[config.mk]
export PLATFORM = asap7
export DESIGN_NAME = mult_share_arbiter_flat
export DESIGN_NICKNAME = d
export VERILOG_FILES = /design/src/rtl/mult_share_arbiter_if.sv /design/src/rtl/mult_share_arbiter.sv /design/src/flat_wrapper.sv
export SDC_FILE = /design/constraint.sdc
export NUM_CORES = 1
export LEC_CHECK = 0
export ABC_AREA = 1
export BUFFER_PORTS_ARGS = -buffer_cell BUFx2_ASAP7_75t_R
export CAP_MARGIN = 20
export CORE_MARGIN = 3
export CORE_UTILIZATION = 52
export CORNER = BC
export DETAILED_ROUTE_END_ITERATION = 8
export PLACE_DENSITY = 0.77
export SLEW_MARGIN = 20
export SYNTH_ARGS = -nofsm -noshare
export SYNTH_HDL_FRONTEND = slang
export SYNTH_SLANG_ARGS = --single-unit
export TNS_END_PERCENT = 50
[constraint.sdc]
# times in ps, capacitances in fF
create_clock -name clk -period 520 [get_ports clk]
set_input_delay 104 -clock clk [delete_from_list [all_inputs] [get_ports clk]]
set_output_delay 104 -clock clk [all_outputs]
set_load 0.5 [all_outputs]
[src/rtl/mult_share_arbiter_if.sv]
`default_nettype none
// ============================================================================
// Module   : mult_share_arbiter_if
// Purpose  : Requester / response handshake bundle for mult_share_arbiter.
//            slave  = arbiter side, master = issue/writeback side.
// Revision : 1.0
// ============================================================================
interface mult_share_arbiter_if #(
  parameter int W0 = 8,
  parameter int W1 = 8
);
  logic               io_req0_valid;
  logic               io_req0_ready;
  logic [W0-1:0]      io_req0_bits_a;
  logic [W1-1:0]      io_req0_bits_b;
  logic               io_req1_valid;
  logic               io_req1_ready;
  logic [W0-1:0]      io_req1_bits_a;
  logic [W1-1:0]      io_req1_bits_b;
  logic               io_resp_valid;
  logic               io_resp_ready;
  logic [W0+W1-1:0]   io_resp_bits_prod;
  logic               io_resp_bits_id;
  logic               io_busy;

  modport slave (
    input  io_req0_valid, io_req0_bits_a, io_req0_bits_b,
    input  io_req1_valid, io_req1_bits_a, io_req1_bits_b,
    input  io_resp_ready,
    output io_req0_ready, io_req1_ready,
    output io_resp_valid, io_resp_bits_prod, io_resp_bits_id, io_busy
  );

  modport master (
    output io_req0_valid, io_req0_bits_a, io_req0_bits_b,
    output io_req1_valid, io_req1_bits_a, io_req1_bits_b,
    output io_resp_ready,
    input  io_req0_ready, io_req1_ready,
    input  io_resp_valid, io_resp_bits_prod, io_resp_bits_id, io_busy
  );
endinterface
`default_nettype wire

[src/rtl/mult_share_arbiter.sv]
`default_nettype none
// ============================================================================
// Module   : PartialProductMultiplier
// Purpose  : Carry-save multiplier. Returns product as a redundant pair
//            (out0 + out1 == a*b modulo 2^(W0+W1+2)); tc selects signed mode.
// Revision : 1.0
// ============================================================================
module PartialProductMultiplier #(
  parameter int W0 = 8,
  parameter int W1 = 8
) (
  input  logic [W0-1:0]      a,
  input  logic [W1-1:0]      b,
  input  logic               tc,
  output logic [W0+W1+1:0]   out0,
  output logic [W0+W1+1:0]   out1
);
  localparam int PW = W0 + W1 + 2;

  logic [PW-1:0] a_ext;
  logic [PW-1:0] b_ext;
  logic [PW-1:0] sum;
  logic [PW-1:0] carry;
  logic [PW-1:0] pp;
  logic [PW-1:0] nsum;

  // Extend operands to full width, then fold every partial product into a
  // 3:2 carry-save accumulator; modular arithmetic keeps the signed result exact.
  always_comb begin
    a_ext = {{(PW-W0){tc & a[W0-1]}}, a};
    b_ext = {{(PW-W1){tc & b[W1-1]}}, b};
    sum   = '0;
    carry = '0;
    pp    = '0;
    nsum  = '0;
    for (int i = 0; i < PW; i++) begin
      pp    = b_ext[i] ? (a_ext << i) : '0;
      nsum  = sum ^ carry ^ pp;
      carry = ((sum & carry) | (sum & pp) | (carry & pp)) << 1;
      sum   = nsum;
    end
    out0 = sum;
    out1 = carry;
  end
endmodule

// ============================================================================
// Module   : mult_share_arbiter
// Purpose  : Round-robin share of one carry-save multiplier between two
//            requesters; two-stage pipeline with full back-pressure.
// Revision : 1.0
// ============================================================================
module mult_share_arbiter #(
  parameter int W0 = 8,
  parameter int W1 = 8
) (
  input  logic                 clk,
  input  logic                 reset,
  mult_share_arbiter_if.slave  io
);
  localparam int PW = W0 + W1 + 2;

  logic          v1, v2, last, id1, id2;
  logic [W0-1:0] a1;
  logic [W1-1:0] b1;
  logic [PW-1:0] p0, p1, mo0, mo1;
  logic          s1_ready, s2_ready, grant0, grant1, grant_any;

  PartialProductMultiplier #(.W0(W0), .W1(W1)) u_mult (
    .a    (a1),
    .b    (b1),
    .tc   (1'b1),
    .out0 (mo0),
    .out1 (mo1)
  );

  // Ready chain: each stage may load when it is empty or its successor drains.
  assign s2_ready = !v2 | io.io_resp_ready;
  assign s1_ready = !v1 | s2_ready;

  // Round-robin: on contention the requester that did not win last time goes.
  assign grant0    = io.io_req0_valid & (!io.io_req1_valid | last);
  assign grant1    = io.io_req1_valid & (!io.io_req0_valid | !last);
  assign grant_any = grant0 | grant1;

  // Handshake outputs are forced idle while reset is asserted.
  assign io.io_req0_ready     = s1_ready & grant0 & !reset;
  assign io.io_req1_ready     = s1_ready & grant1 & !reset;
  assign io.io_resp_valid     = v2 & !reset;
  assign io.io_resp_bits_prod = (W0+W1)'(p0 + p1);
  assign io.io_resp_bits_id   = id2;
  assign io.io_busy           = (v1 | v2) & !reset;

  // Pipeline stages and arbitration pointer; data registers need no reset.
  always_ff @(posedge clk) begin
    if (reset) begin
      v1   <= 1'b0;
      v2   <= 1'b0;
      last <= 1'b1;
    end else begin
      if (s2_ready) begin
        v2  <= v1;
        p0  <= mo0;
        p1  <= mo1;
        id2 <= id1;
      end
      if (s1_ready) begin
        v1  <= grant_any;
        a1  <= grant1 ? io.io_req1_bits_a : io.io_req0_bits_a;
        b1  <= grant1 ? io.io_req1_bits_b : io.io_req0_bits_b;
        id1 <= grant1;
        if (grant_any) begin
          last <= grant1;
        end
      end
    end
  end
endmodule
`default_nettype wire

[src/flat_wrapper.sv]
// flat-port wrapper written by rule: the top's interface ports become plain ports
module mult_share_arbiter_flat 
#(
  parameter int W0 = 8,
  parameter int W1 = 8
)
  (clk, reset, io_io_req0_valid, io_io_req0_bits_a, io_io_req0_bits_b, io_io_req1_valid, io_io_req1_bits_a, io_io_req1_bits_b, io_io_resp_ready, io_io_req0_ready, io_io_req1_ready, io_io_resp_valid, io_io_resp_bits_prod, io_io_resp_bits_id, io_io_busy);
  mult_share_arbiter_if #(.W0(W0), .W1(W1)) io_i ();
  input  logic clk;
  input  logic reset;
  input wire logic [$bits(io_i.io_req0_valid)-1:0] io_io_req0_valid;
  input wire logic [$bits(io_i.io_req0_bits_a)-1:0] io_io_req0_bits_a;
  input wire logic [$bits(io_i.io_req0_bits_b)-1:0] io_io_req0_bits_b;
  input wire logic [$bits(io_i.io_req1_valid)-1:0] io_io_req1_valid;
  input wire logic [$bits(io_i.io_req1_bits_a)-1:0] io_io_req1_bits_a;
  input wire logic [$bits(io_i.io_req1_bits_b)-1:0] io_io_req1_bits_b;
  input wire logic [$bits(io_i.io_resp_ready)-1:0] io_io_resp_ready;
  output wire logic [$bits(io_i.io_req0_ready)-1:0] io_io_req0_ready;
  output wire logic [$bits(io_i.io_req1_ready)-1:0] io_io_req1_ready;
  output wire logic [$bits(io_i.io_resp_valid)-1:0] io_io_resp_valid;
  output wire logic [$bits(io_i.io_resp_bits_prod)-1:0] io_io_resp_bits_prod;
  output wire logic [$bits(io_i.io_resp_bits_id)-1:0] io_io_resp_bits_id;
  output wire logic [$bits(io_i.io_busy)-1:0] io_io_busy;
  assign io_i.io_req0_valid = io_io_req0_valid;
  assign io_i.io_req0_bits_a = io_io_req0_bits_a;
  assign io_i.io_req0_bits_b = io_io_req0_bits_b;
  assign io_i.io_req1_valid = io_io_req1_valid;
  assign io_i.io_req1_bits_a = io_io_req1_bits_a;
  assign io_i.io_req1_bits_b = io_io_req1_bits_b;
  assign io_i.io_resp_ready = io_io_resp_ready;
  assign io_io_req0_ready = io_i.io_req0_ready;
  assign io_io_req1_ready = io_i.io_req1_ready;
  assign io_io_resp_valid = io_i.io_resp_valid;
  assign io_io_resp_bits_prod = io_i.io_resp_bits_prod;
  assign io_io_resp_bits_id = io_i.io_resp_bits_id;
  assign io_io_busy = io_i.io_busy;
  mult_share_arbiter #(.W0(W0), .W1(W1)) u_core (.clk(clk), .reset(reset), .io(io_i));
endmodule
==> insert_results.sql, run 1 <==
INSERT INTO impl_metrics (metric_group, metric, value, unit) VALUES
('status', 'run_status', 'finished with violations', ''),
('status', 'violated_checks', 'setup timing', ''),
('placement', 'placement.cell_area', '79.20', 'um2'),
('logic_synthesis', 'ys_top_cells_by_count', '91 x INVx1_ASAP7_75t_R, 76 x NOR2x1_ASAP7_75t_R, 67 x AO21x1_ASAP7_75t_R', ''),
('grt', 'grt_overflow', '0', ''),
('clocking', 'clock_tree_buffer_depth', '2', ''),
('timing', 'timing.final.crit_share', '1.131', ''),
('final_layout', 'area_growth_syn_to_layout', '23.46', '%'),
('timing', 'fmax', '1700', 'MHz'),
('timing', 'finalMaxSlewViolations', '0', ''),
('final_layout', 'layoutNonFillerInstCount', '801', ''),
('timing', 'finalHoldViolCount', '0', ''),
('clocking', 'clock_latency', '43', 'ps'),
('logic_synthesis', 'dominantRegCellSynth', 'DFFHQNx1_ASAP7_75t_R', ''),
('final_layout', 'design_area', '80.63', 'um2'),
('timing', 'report.final.setup_viol', '6', ''),
('logic_synthesis', 'synth.top_cells.by_area', 'DFFHQNx1_ASAP7_75t_R 17%, NOR2x1_ASAP7_75t_R 10%, XOR2x2_ASAP7_75t_R 9.8%, FAx1_ASAP7_75t_R 9.1%, AO21x1_ASAP7_75t_R 9.0%', ''),
('critical_path', 'startpoint', 'u_core.b1[1]$_DFFE_PP_', ''),
('floorplanning', 'die_area', '296.0', 'um2'),
('clocking', 'ctsRootBufferMaster', 'BUFx4_ASAP7_75t_R', ''),
('logic_synthesis', 'xor_xnor_fraction_of_synth_area', '0.1210', ''),
('logic_synthesis', 'yosys.cell_types.count', '31', ''),
('route', 'remaining_drc_errors', '0', ''),
('timing', 'grt_setup_unrepaired', 'yes', ''),
('logic_synthesis', 'yosys.area.top_type', 'DFFHQNx1_ASAP7_75t_R', ''),
('route', 'detailroute.via_count', '4857', ''),
('critical_path', 'crit_path_end_kind', 'register', ''),
('job', 'max-cap-violations', '0', ''),
('logic_synthesis', 'syn-mean-instance-area', '0.1132', 'um2'),
('route', 'antenna_violating_nets_post_route', '0', ''),
('floorplanning', 'pin_count', '58', ''),
('grt', 'first_global_vias', '4848', ''),
('timing', 'timing.final.crit_period', '588.1', 'ps'),
('clocking', 'htree_levels', '2', ''),
('route', 'first_pass_iters', '3', ''),
('timing', 'worstMarginPinSlew', '87.65', 'ps'),
('timing', 'final.setup.worst_slack', '-68.14', 'ps'),
('grt', 'wire_length_of_the_first_global_routing_pass', '2113', 'um'),
('critical_path', 'slowest_stage', 'FAx1_ASAP7_75t_R', ''),
('clocking', 'cts_buffers', '5', ''),
('clocking', 'clock_pin_slew_on_the_worst_setup_and_hold_paths', '20', 'ps'),
('critical_path', 'regToRegStartpoint', 'u_core.b1[1]$_DFFE_PP_', ''),
('placement', 'io_buffers', '57', ''),
('route', 'route.detailed.wl_per_inst', '1.519', 'um'),
('floorplanning', 'core_region_area', '120.7', 'um2'),
('min_path', 'min-delay-start', 'u_core.p0[13]$_DFFE_PP_', ''),
('timing', 'fin_tns_setup', '-270.1', 'ps'),
('critical_path', 'crit_arrival', '621', 'ps'),
('logic_synthesis', 'compound_cell_area_share_of_the_yosys_netlist', '0.2958', ''),
('route', 'detail_route.wirelength', '1217', 'um'),
('grt', 'grt_max_degree', '24', ''),
('grt', 'grt_usage', '0.05174', ''),
('critical_path', 'worst_setup_path_start_kind', 'register', ''),
('logic_synthesis', 'adder_cell_area_share_of_the_yosys_netlist', '0.09065', ''),
('logic_synthesis', 'post_syn_instances', '577', ''),
('logic_synthesis', 'synth_seq_area_share', '0.1652', ''),
('timing', 'final_skew', '2.532', 'ps'),
('timing', 'maxSlewHeadroom', '0.7261', ''),
('route', 'viasPerCell', '6.064', ''),
('final_layout', 'fill_cells', '649', ''),
('critical_path', 'path_class', 'reg2reg', ''),
('final_layout', 'drive_gt1_frac', '0.3981', ''),
('placement', 'gp_congestion', '0.5529', ''),
('clocking', 'clock-sinks', '37', ''),
('route', 'detailedRoute.firstIterationViolations', '148', ''),
('floorplanning', 'floorplan.rows', '40', ''),
('logic_synthesis', 'ys_warn_count', '1', ''),
('placement', 'place_hpwl', '1127', 'um'),
('min_path', 'min_path_type', 'reg2reg', ''),
('clocking', 'cts_hold_repair_buffers', '0', ''),
('placement', 'place.detailed.instances', '787', '');
-- state kept, by name, indices dropped and copies added (netlist names) --
| name | cells |
|---|---|
| u_core.io.io_resp_bits_id | 1 |
| u_core.v1 | 1 |
| u_core.b1 | 8 |
| u_core.last | 1 |
| u_core.id1 | 1 |
| u_core.v2 | 1 |
| u_core.a1 | 8 |
| u_core.p0 | 16 |
-- metal layers --
| layer | vias to the layer above | wire, um | GRT usage |
|---|---|---|---|
| M4 | 28 | 166 | 0.03420 |
| M7 | - | 0 | 0 |
| M5 | 0 | 15 | 0.006394 |
| M1 | 2049 | - | - |
| M2 | 2596 | 395 | 0.09359 |
| M3 | 184 | 640 | 0.1150 |
| M6 | 0 | 0 | 0 |
-- worst max-delay path: cells and delay by family (launching register included) --
| kind | cells | cell delay [ps] |
|---|---|---|
| flops | 1 | 41 |
| fa+ha+maj | 4 | 168 |
| compound gates | 10 | 146 |
| xor+xnor | 2 | 53 |
| simple gates | 9 | 122 |
| buf+inv | 3 | 44 |
-- final cells by class --
type | instances | area [um2] | share of cell area
flip-flops and latches | 37 | 10.80 | 0.1340
repair buffers | 160 | 13.75 | 0.1705
well taps | 80 | 2.333 | 0.02893
multi-input cells | 422 | 48.76 | 0.6047
clock buffers | 6 | 0.5832 | 0.007233
clock inverters | 2 | 0.1750 | 0.002170
inverters | 94 | 4.228 | 0.05244
-- what timing repair did --
action / CTS / global route
pin swaps: 2 / 7
setup buffers: 4 / 2
setup endpoints to repair: 6 / 6
gates resized for setup: 1 / 2
-- stage by stage --
stage          hold WS, ps  setup slack (ps)  utilization
2_1_floorplan        34.04            -47.35            -
3_3_place_gp         34.84            -51.73       0.6560
3_5_place_dp         35.15            -64.53       0.6560
4_1_cts              35.28            -64.48       0.6657
5_1_grt              37.29            -92.68       0.6679
6_report             35.08            -68.14       0.6679
-- layout by cell type, fill, tap and decap left out, types with 36 or more instances in the layout --
cell type / n
AOI21x1_ASAP7_75t_R: 37
NAND2x1_ASAP7_75t_R: 40
OAI21x1_ASAP7_75t_R: 40
NOR2x1_ASAP7_75t_R: 72
BUFx2_ASAP7_75t_R: 58
AO21x1_ASAP7_75t_R: 67
XOR2x2_ASAP7_75t_R: 40
BUFx3_ASAP7_75t_R: 93
DFFHQNx1_ASAP7_75t_R: 36
INVx1_ASAP7_75t_R: 86
-- final timing paths --
check | end | slack (ps) | cells after the start
max | u_core.p0[13]$_DFFE_PP_ | -68 | 28
min | u_core.p0[13]$_DFFE_PP_ | 35 | 1
max reg2reg | u_core.p0[13]$_DFFE_PP_ | -68 | 28
min reg2reg | u_core.p0[13]$_DFFE_PP_ | 35 | 1
-- logic make-up after synthesis --
kind of cell	count (synthesis)
flops	37
xor+xnor	49
compound gates	185
buf+inv	118
simple gates	159
fa+ha+maj	29
Power of run 1 is left out: the tool's default activity adds up to more than one toggle a clock period on the data nets, which glitch-free logic cannot reach.
==> inputs of run 2 (changes only) <==
--- a/config.mk
+++ b/config.mk
@@ -9,10 +9,10 @@
 export BUFFER_PORTS_ARGS = -buffer_cell BUFx2_ASAP7_75t_R
 export CAP_MARGIN = 20
 export CORE_MARGIN = 3
-export CORE_UTILIZATION = 52
+export CORE_UTILIZATION = 45
 export CORNER = BC
 export DETAILED_ROUTE_END_ITERATION = 8
-export PLACE_DENSITY = 0.77
+export PLACE_DENSITY = 0.68
 export SLEW_MARGIN = 20
 export SYNTH_ARGS = -nofsm -noshare
 export SYNTH_HDL_FRONTEND = slang
==> insert_results.sql, run 2 (synthesis gave the netlist of run 1 again) <==
INSERT INTO impl_metrics (metric_group, metric, value, unit) VALUES
('final_layout', 'biggestRegsByFlops', 'u_core.p0: 16 flops, u_core.a1: 8 flops, u_core.b1: 8 flops', ''),
('grt', 'grt_max_degree', '24', ''),
('floorplanning', 'floorplan.rows', '43', ''),
('critical_path', 'crit_path_end_kind', 'register', ''),
('clocking', 'cts_tree', 'done', ''),
('floorplanning', 'die_area', '325.7', 'um2'),
('status', 'run_status', 'finished with violations', ''),
('timing', 'maxSlewHeadroom', '0.7018', ''),
('timing', 'finalMaxSlewViolations', '0', ''),
('critical_path', 'buffering_stage_count_on_the_worst_path_with_inverters_included', '5', ''),
('final_layout', 'register_area', '10.82', 'um2'),
('grt', 'first_global_vias', '4914', ''),
('route', 'detail_route.wirelength', '1250', 'um'),
('clocking', 'clock-sinks', '37', ''),
('floorplanning', 'starting_density', '0.4692', ''),
('critical_path', 'rr_worst_depth', '29', ''),
('placement', 'gp_congestion', '0.5522', ''),
('final_layout', 'fill_cells', '754', ''),
('critical_path', 'critical_path_peak_fanout', '5', ''),
('floorplanning', 'die_width', '18.05', 'um'),
('grt', 'wire_length_of_the_first_global_routing_pass', '2138', 'um'),
('critical_path', 'slowest_stage', 'FAx1_ASAP7_75t_R', ''),
('clocking', 'clock_tree_buffer_depth', '2', ''),
('final_layout', 'post-route-util', '0.5877', ''),
('final_layout', 'layout_common_cells', '101 x BUFx3_ASAP7_75t_R, 86 x INVx1_ASAP7_75t_R, 72 x NOR2x1_ASAP7_75t_R, 67 x AO21x1_ASAP7_75t_R, 58 x BUFx2_ASAP7_75t_R', ''),
('status', 'violated_checks', 'setup timing', ''),
('route', 'route.detailed.wl_per_inst', '1.534', 'um'),
('timing', 'grt_setup_unrepaired', 'yes', ''),
('placement', 'place_hpwl', '1144', 'um'),
('critical_path', 'cp_delay_by_family_top', 'XOR/XNOR gates', ''),
('floorplanning', 'pin_count', '58', ''),
('min_path', 'timing.hold.worst_path_depth', '1', ''),
('timing', 'report.final.setup_viol', '5', ''),
('final_layout', 'multi_input_comb_area', '49.06', 'um2'),
('timing', 'final_skew', '3.154', 'ps'),
('route', 'detailedRoute.firstIterationViolations', '93', ''),
('critical_path', 'slowest_delay', '50', 'ps'),
('critical_path', 'crit_arrival', '612', 'ps'),
('timing', 'final.setup.worst_slack', '-60.30', 'ps'),
('critical_path', 'worst-path-stages', '29', ''),
('floorplanning', 'chipHeight', '18.05', 'um'),
('route', 'viasPerCell', '6.025', ''),
('route', 'first_pass_iters', '4', ''),
('route', 'remaining_drc_errors', '0', ''),
('timing', 'finalHoldViolCount', '0', ''),
('min_path', 'min_path_type', 'reg2reg', ''),
('clocking', 'clock_pin_slew_on_the_worst_setup_and_hold_paths', '19', 'ps'),
('final_layout', 'largest_reg_flops', '16', ''),
('route', 'antenna_violating_nets_post_route', '0', ''),
('route', 'detailroute.via_count', '4910', ''),
('timing', 'fin_tns_setup', '-216.8', 'ps'),
('final_layout', 'top_register', 'u_core.p0', ''),
('final_layout', 'area_growth_syn_to_layout', '25.25', '%'),
('clocking', 'cts_buffers', '5', ''),
('job', 'max-cap-violations', '0', ''),
('timing', 'timing.final.crit_period', '580.3', 'ps'),
('critical_path', 'cp.required', '552', 'ps'),
('final_layout', 'number_of_nets_at_the_end_of_the_flow', '794', ''),
('final_layout', 'most_common_cell_after_layout_fill_and_taps_aside', 'BUFx3_ASAP7_75t_R', ''),
('final_layout', 'diodes', '0', ''),
('grt', 'grt_overflow', '0', ''),
('clocking', 'cts_hold_repair_buffers', '0', ''),
('floorplanning', 'core_region_area', '139.2', 'um2'),
('timing', 'fmax', '1723', 'MHz'),
('placement', 'io_buffers', '57', ''),
('clocking', 'ctsRootBufferMaster', 'BUFx4_ASAP7_75t_R', ''),
('critical_path', 'cp_common_cell', 'XOR2x2_ASAP7_75t_R', ''),
('critical_path', 'path_class', 'reg2reg', ''),
('clocking', 'htree_levels', '2', ''),
('critical_path', 'worst_setup_path_start_kind', 'register', ''),
('timing', 'worstMarginPinSlew', '95.43', 'ps'),
('grt', 'grt_usage', '0.04815', ''),
('final_layout', 'drive_gt1_frac', '0.4102', ''),
('clocking', 'clock_latency', '43', 'ps'),
('timing', 'timing.final.crit_share', '1.116', '');
==> run 2: cell count changes in the layout (fill, tap and decap cells not counted) <==
cell and delta:
AND2x4_ASAP7_75t_R +1, NAND3x1_ASAP7_75t_R -1, NAND2x2_ASAP7_75t_R +2, NAND3x2_ASAP7_75t_R +1, AND2x2_ASAP7_75t_R -1, NAND2x1_ASAP7_75t_R -2, DFFHQNx2_ASAP7_75t_R +1, BUFx6f_ASAP7_75t_R -1
BUFx4f_ASAP7_75t_R +1, DFFHQNx1_ASAP7_75t_R -1, BUFx3_ASAP7_75t_R +8
==> run 2: through the flow <==
step / setup slack, ps / hold WS (ps) / instance area (um2) / cells
finish: -60.30 / 35.07 / 81.79 / 815
global route: -82.48 / 36.80 / 81.79 / 815
CTS: -58.72 / 35.31 / 80.98 / 809
detailed placement: -64.36 / 35.16 / 79.69 / 798
global placement: -57.63 / 34.88 / 79.69 / 798
floorplan: -47.35 / 34.04 / 65.92 / 577
==> run 2: metal layers <==
layer | track usage | wire length, um | vias up
M7 | 0 | 0 | -
M6 | 0 | 0 | 0
M5 | 0.005423 | 18 | 0
M4 | 0.03377 | 171 | 31
M3 | 0.1051 | 644 | 191
M2 | 0.08837 | 415 | 2622
M1 | - | - | 2066
==> run 2: final timing paths <==
path,from,end,slack [ps]
worst max-delay path,u_core.b1[0]$_DFFE_PP_,u_core.p0[13]$_DFFE_PP_,-60
worst min-delay path,u_core.p0[13]$_DFFE_PP_,u_core.p0[13]$_DFFE_PP_,35
worst max register to register,u_core.b1[0]$_DFFE_PP_,u_core.p0[13]$_DFFE_PP_,-60
worst min register to register,u_core.p0[13]$_DFFE_PP_,u_core.p0[13]$_DFFE_PP_,35
==> run 2: area by class of cell <==
cell class              instances  share of cell area
clock buffers                   6            0.007130
clock inverters                 2            0.002139
inverters                      94             0.05169
multi-input cells             422              0.5998
flip-flops and latches         37              0.1323
well taps                      86             0.03066
repair buffers                168              0.1763
==> run 2: repair_timing <==
action                                  CTS  global route
resized for setup                         6             5
gates cloned                              0             0
endpoints found under the setup margin    6             6
pin swaps                                 5            18
setup buffers                             3             6
hold endpoints to repair                  0             0
Power of run 2 is left out for the same reason.
==> inputs of run 3 (changes only) <==
--- a/config.mk
+++ b/config.mk
@@ -6,13 +6,12 @@
 export NUM_CORES = 1
 export LEC_CHECK = 0
 export ABC_AREA = 1
-export BUFFER_PORTS_ARGS = -buffer_cell BUFx2_ASAP7_75t_R
 export CAP_MARGIN = 20
 export CORE_MARGIN = 3
 export CORE_UTILIZATION = 45
 export CORNER = BC
 export DETAILED_ROUTE_END_ITERATION = 8
-export PLACE_DENSITY = 0.68
+export DONT_BUFFER_PORTS = 1
 export SLEW_MARGIN = 20
 export SYNTH_ARGS = -nofsm -noshare
 export SYNTH_HDL_FRONTEND = slang
==> constraint.sdc (replaced) <==
# times in ps, capacitances in fF
create_clock -name clk -period 520 [get_ports clk]
set_input_delay 104 -clock clk [delete_from_list [all_inputs] [get_ports clk]]
set_output_delay 104 -clock clk [all_outputs]
set_load 5 [all_outputs]
==> insert_results.sql, run 3 (synthesis gave the netlist of run 1 again) <==
INSERT INTO impl_metrics (metric_group, metric, value, unit) VALUES
('placement', 'io_buffers', '0', ''),
('clocking', 'cts_buffers', '5', ''),
('grt', 'grt_usage', '0.04661', ''),
('clocking', 'htree_levels', '2', ''),
('floorplanning', 'floorplan.rows', '43', ''),
('timing', 'fin_tns_setup', '-202.0', 'ps'),
('critical_path', 'reg2reg_to', 'u_core.p0[13]$_DFFE_PP_', ''),
('grt', 'grt_overflow', '0', ''),
('route', 'first_pass_iters', '4', ''),
('grt', 'grt_max_degree', '24', ''),
('final_layout', 'fill_cells', '780', ''),
('floorplanning', 'pin_count', '58', ''),
('final_layout', 'multi_input_comb_area', '48.89', 'um2'),
('timing', 'grt_setup_unrepaired', 'yes', ''),
('placement', 'gp_congestion', '0.5529', ''),
('timing', 'worstMarginPinSlew', '160.3', 'ps'),
('critical_path', 'regToRegStartpoint', 'u_core.b1[0]$_DFFE_PP_', ''),
('timing', 'timing.final.crit_period', '578.9', 'ps'),
('status', 'run_status', 'finished with violations', ''),
('clocking', 'cts_tree', 'done', ''),
('final_layout', 'register_area', '10.80', 'um2'),
('timing', 'report.final.setup_viol', '4', ''),
('timing', 'finalMaxSlewViolations', '0', ''),
('status', 'violated_checks', 'setup timing', ''),
('final_layout', 'largest_reg_flops', '16', ''),
('critical_path', 'rr_worst_depth', '28', ''),
('floorplanning', 'die_area', '325.7', 'um2'),
('clocking', 'ctsRootBufferMaster', 'BUFx4_ASAP7_75t_R', ''),
('clocking', 'clock_latency', '43', 'ps'),
('route', 'viasPerCell', '6.182', ''),
('final_layout', 'number_of_nets_at_the_end_of_the_flow', '726', ''),
('route', 'route.detailed.wl_per_inst', '1.625', 'um'),
('timing', 'final.setup.worst_slack', '-58.90', 'ps'),
('timing', 'maxSlewHeadroom', '0.4992', ''),
('final_layout', 'area_growth_syn_to_layout', '17.53', '%'),
('floorplanning', 'core_region_area', '139.2', 'um2'),
('critical_path', 'buffering_stage_count_on_the_worst_path_with_inverters_included', '5', ''),
('critical_path', 'worst_setup_path_start_kind', 'register', ''),
('critical_path', 'crit_arrival', '609', 'ps'),
('timing', 'finalHoldViolCount', '0', ''),
('final_layout', 'most_common_cell_after_layout_fill_and_taps_aside', 'BUFx3_ASAP7_75t_R', ''),
('grt', 'wire_length_of_the_first_global_routing_pass', '2034', 'um'),
('clocking', 'cts_hold_repair_buffers', '0', ''),
('min_path', 'min_path_type', 'reg2reg', ''),
('job', 'max-cap-violations', '0', ''),
('route', 'detailedRoute.firstIterationViolations', '54', ''),
('route', 'antenna_violating_nets_post_route', '0', ''),
('critical_path', 'slowest_delay', '54', 'ps'),
('final_layout', 'layout_common_cells', '91 x BUFx3_ASAP7_75t_R, 86 x INVx1_ASAP7_75t_R, 72 x NOR2x1_ASAP7_75t_R, 67 x AO21x1_ASAP7_75t_R', ''),
('critical_path', 'slowest_stage', 'FAx1_ASAP7_75t_R', ''),
('critical_path', 'cp.required', '550', 'ps'),
('final_layout', 'biggestRegsByFlops', 'u_core.p0: 16 flops, u_core.a1: 8 flops, u_core.b1: 8 flops', ''),
('min_path', 'min-delay-start', 'u_core.p0[13]$_DFFE_PP_', ''),
('final_layout', 'diodes', '0', ''),
('critical_path', 'path_class', 'reg2reg', ''),
('critical_path', 'cp_delay_by_family_top', 'adder cells', ''),
('critical_path', 'crit_path_end_kind', 'register', ''),
('min_path', 'whs_endpoint', 'u_core.p0[13]$_DFFE_PP_', ''),
('route', 'detail_route.wirelength', '1214', 'um'),
('timing', 'final_skew', '3.542', 'ps'),
('clocking', 'clock_tree_buffer_depth', '2', ''),
('timing', 'fmax', '1727', 'MHz'),
('route', 'detailroute.via_count', '4618', ''),
('critical_path', 'r2r_setup_slack', '-59', 'ps'),
('critical_path', 'critical_path_peak_fanout', '5', ''),
('clocking', 'clock-sinks', '37', ''),
('floorplanning', 'die_width', '18.05', 'um'),
('final_layout', 'drive_gt1_frac', '0.3449', ''),
('final_layout', 'top_register', 'u_core.p0', ''),
('timing', 'timing.final.crit_share', '1.113', ''),
('route', 'remaining_drc_errors', '0', ''),
('floorplanning', 'chipHeight', '18.05', 'um'),
('placement', 'place_hpwl', '1107', 'um'),
('min_path', 'timing.hold.worst_path_depth', '1', ''),
('clocking', 'clock_pin_slew_on_the_worst_setup_and_hold_paths', '17', 'ps'),
('floorplanning', 'starting_density', '0.4692', ''),
('grt', 'first_global_vias', '4451', ''),
('critical_path', 'cp_common_cell', 'FAx1_ASAP7_75t_R', '');
## run 3: changes by cell type in the layout (fill, tap and decap cells not counted), moves of 2 or more
| cell | change |
|---|---|
| NAND2x2_ASAP7_75t_R | -2 |
| BUFx12_ASAP7_75t_R | +2 |
| NAND2x1_ASAP7_75t_R | +2 |
| BUFx2_ASAP7_75t_R | -57 |
| BUFx3_ASAP7_75t_R | -10 |
## run 3: metal layers
layer	GRT usage	share of wire	routed length [um]	vias up
M4	0.02933	0.13	154	37
M1	-	-	-	1928
M2	0.09572	0.37	452	2490
M5	0.009244	0.031	38	0
M7	0	0	0	-
M6	0	0	0	0
M3	0.09254	0.47	568	163
## run 3: how the worst max path moves through the flow
stage / start / end / slack, ps / depth (start not counted)
CTS: u_core.b1[0]$_DFFE_PP_ / u_core.p0[13]$_DFFE_PP_ / -62 / 28
floorplan: u_core.b1[1]$_DFFE_PP_ / u_core.p0[13]$_DFFE_PP_ / -47 / 29
global placement: u_core.a1[6]$_DFFE_PP_ / u_core.p0[13]$_DFFE_PP_ / -52 / 28
global route: u_core.b1[0]$_DFFE_PP_ / u_core.p0[13]$_DFFE_PP_ / -83 / 28
detailed placement: u_core.a1[6]$_DFFE_PP_ / u_core.p0[13]$_DFFE_PP_ / -60 / 28
finish: u_core.b1[0]$_DFFE_PP_ / u_core.p0[13]$_DFFE_PP_ / -59 / 28
## run 3: area by class of cell
cell class              count  area share
clock buffers               8     0.01368
inverters                  94     0.05509
multi-input cells         422      0.6370
flip-flops and latches     37      0.1408
well taps                  86     0.03267
repair buffers            100      0.1208
## run 3: repair_timing
action                                  4_1_cts  5_1_grt
pin swaps                                     2        3
setup buffers                                 0        3
endpoints found under the setup margin        5        6
gates resized for setup                       4        0
## run 3: stage by stage
stage               hold slack, ps  instances  instance area, um2  setup WS (ps)  utilization
floorplan                    34.04        577               65.92         -47.35            -
global placement             34.86        736               75.22         -51.53       0.5404
detailed placement           35.09        736               75.22         -59.57       0.5404
CTS                          35.30        744               76.49         -62.25       0.5496
global route                 37.21        747               76.75         -83.08       0.5514
finish                       35.20        747               76.75         -58.90       0.5514
Power of run 3 is left out for the same reason.
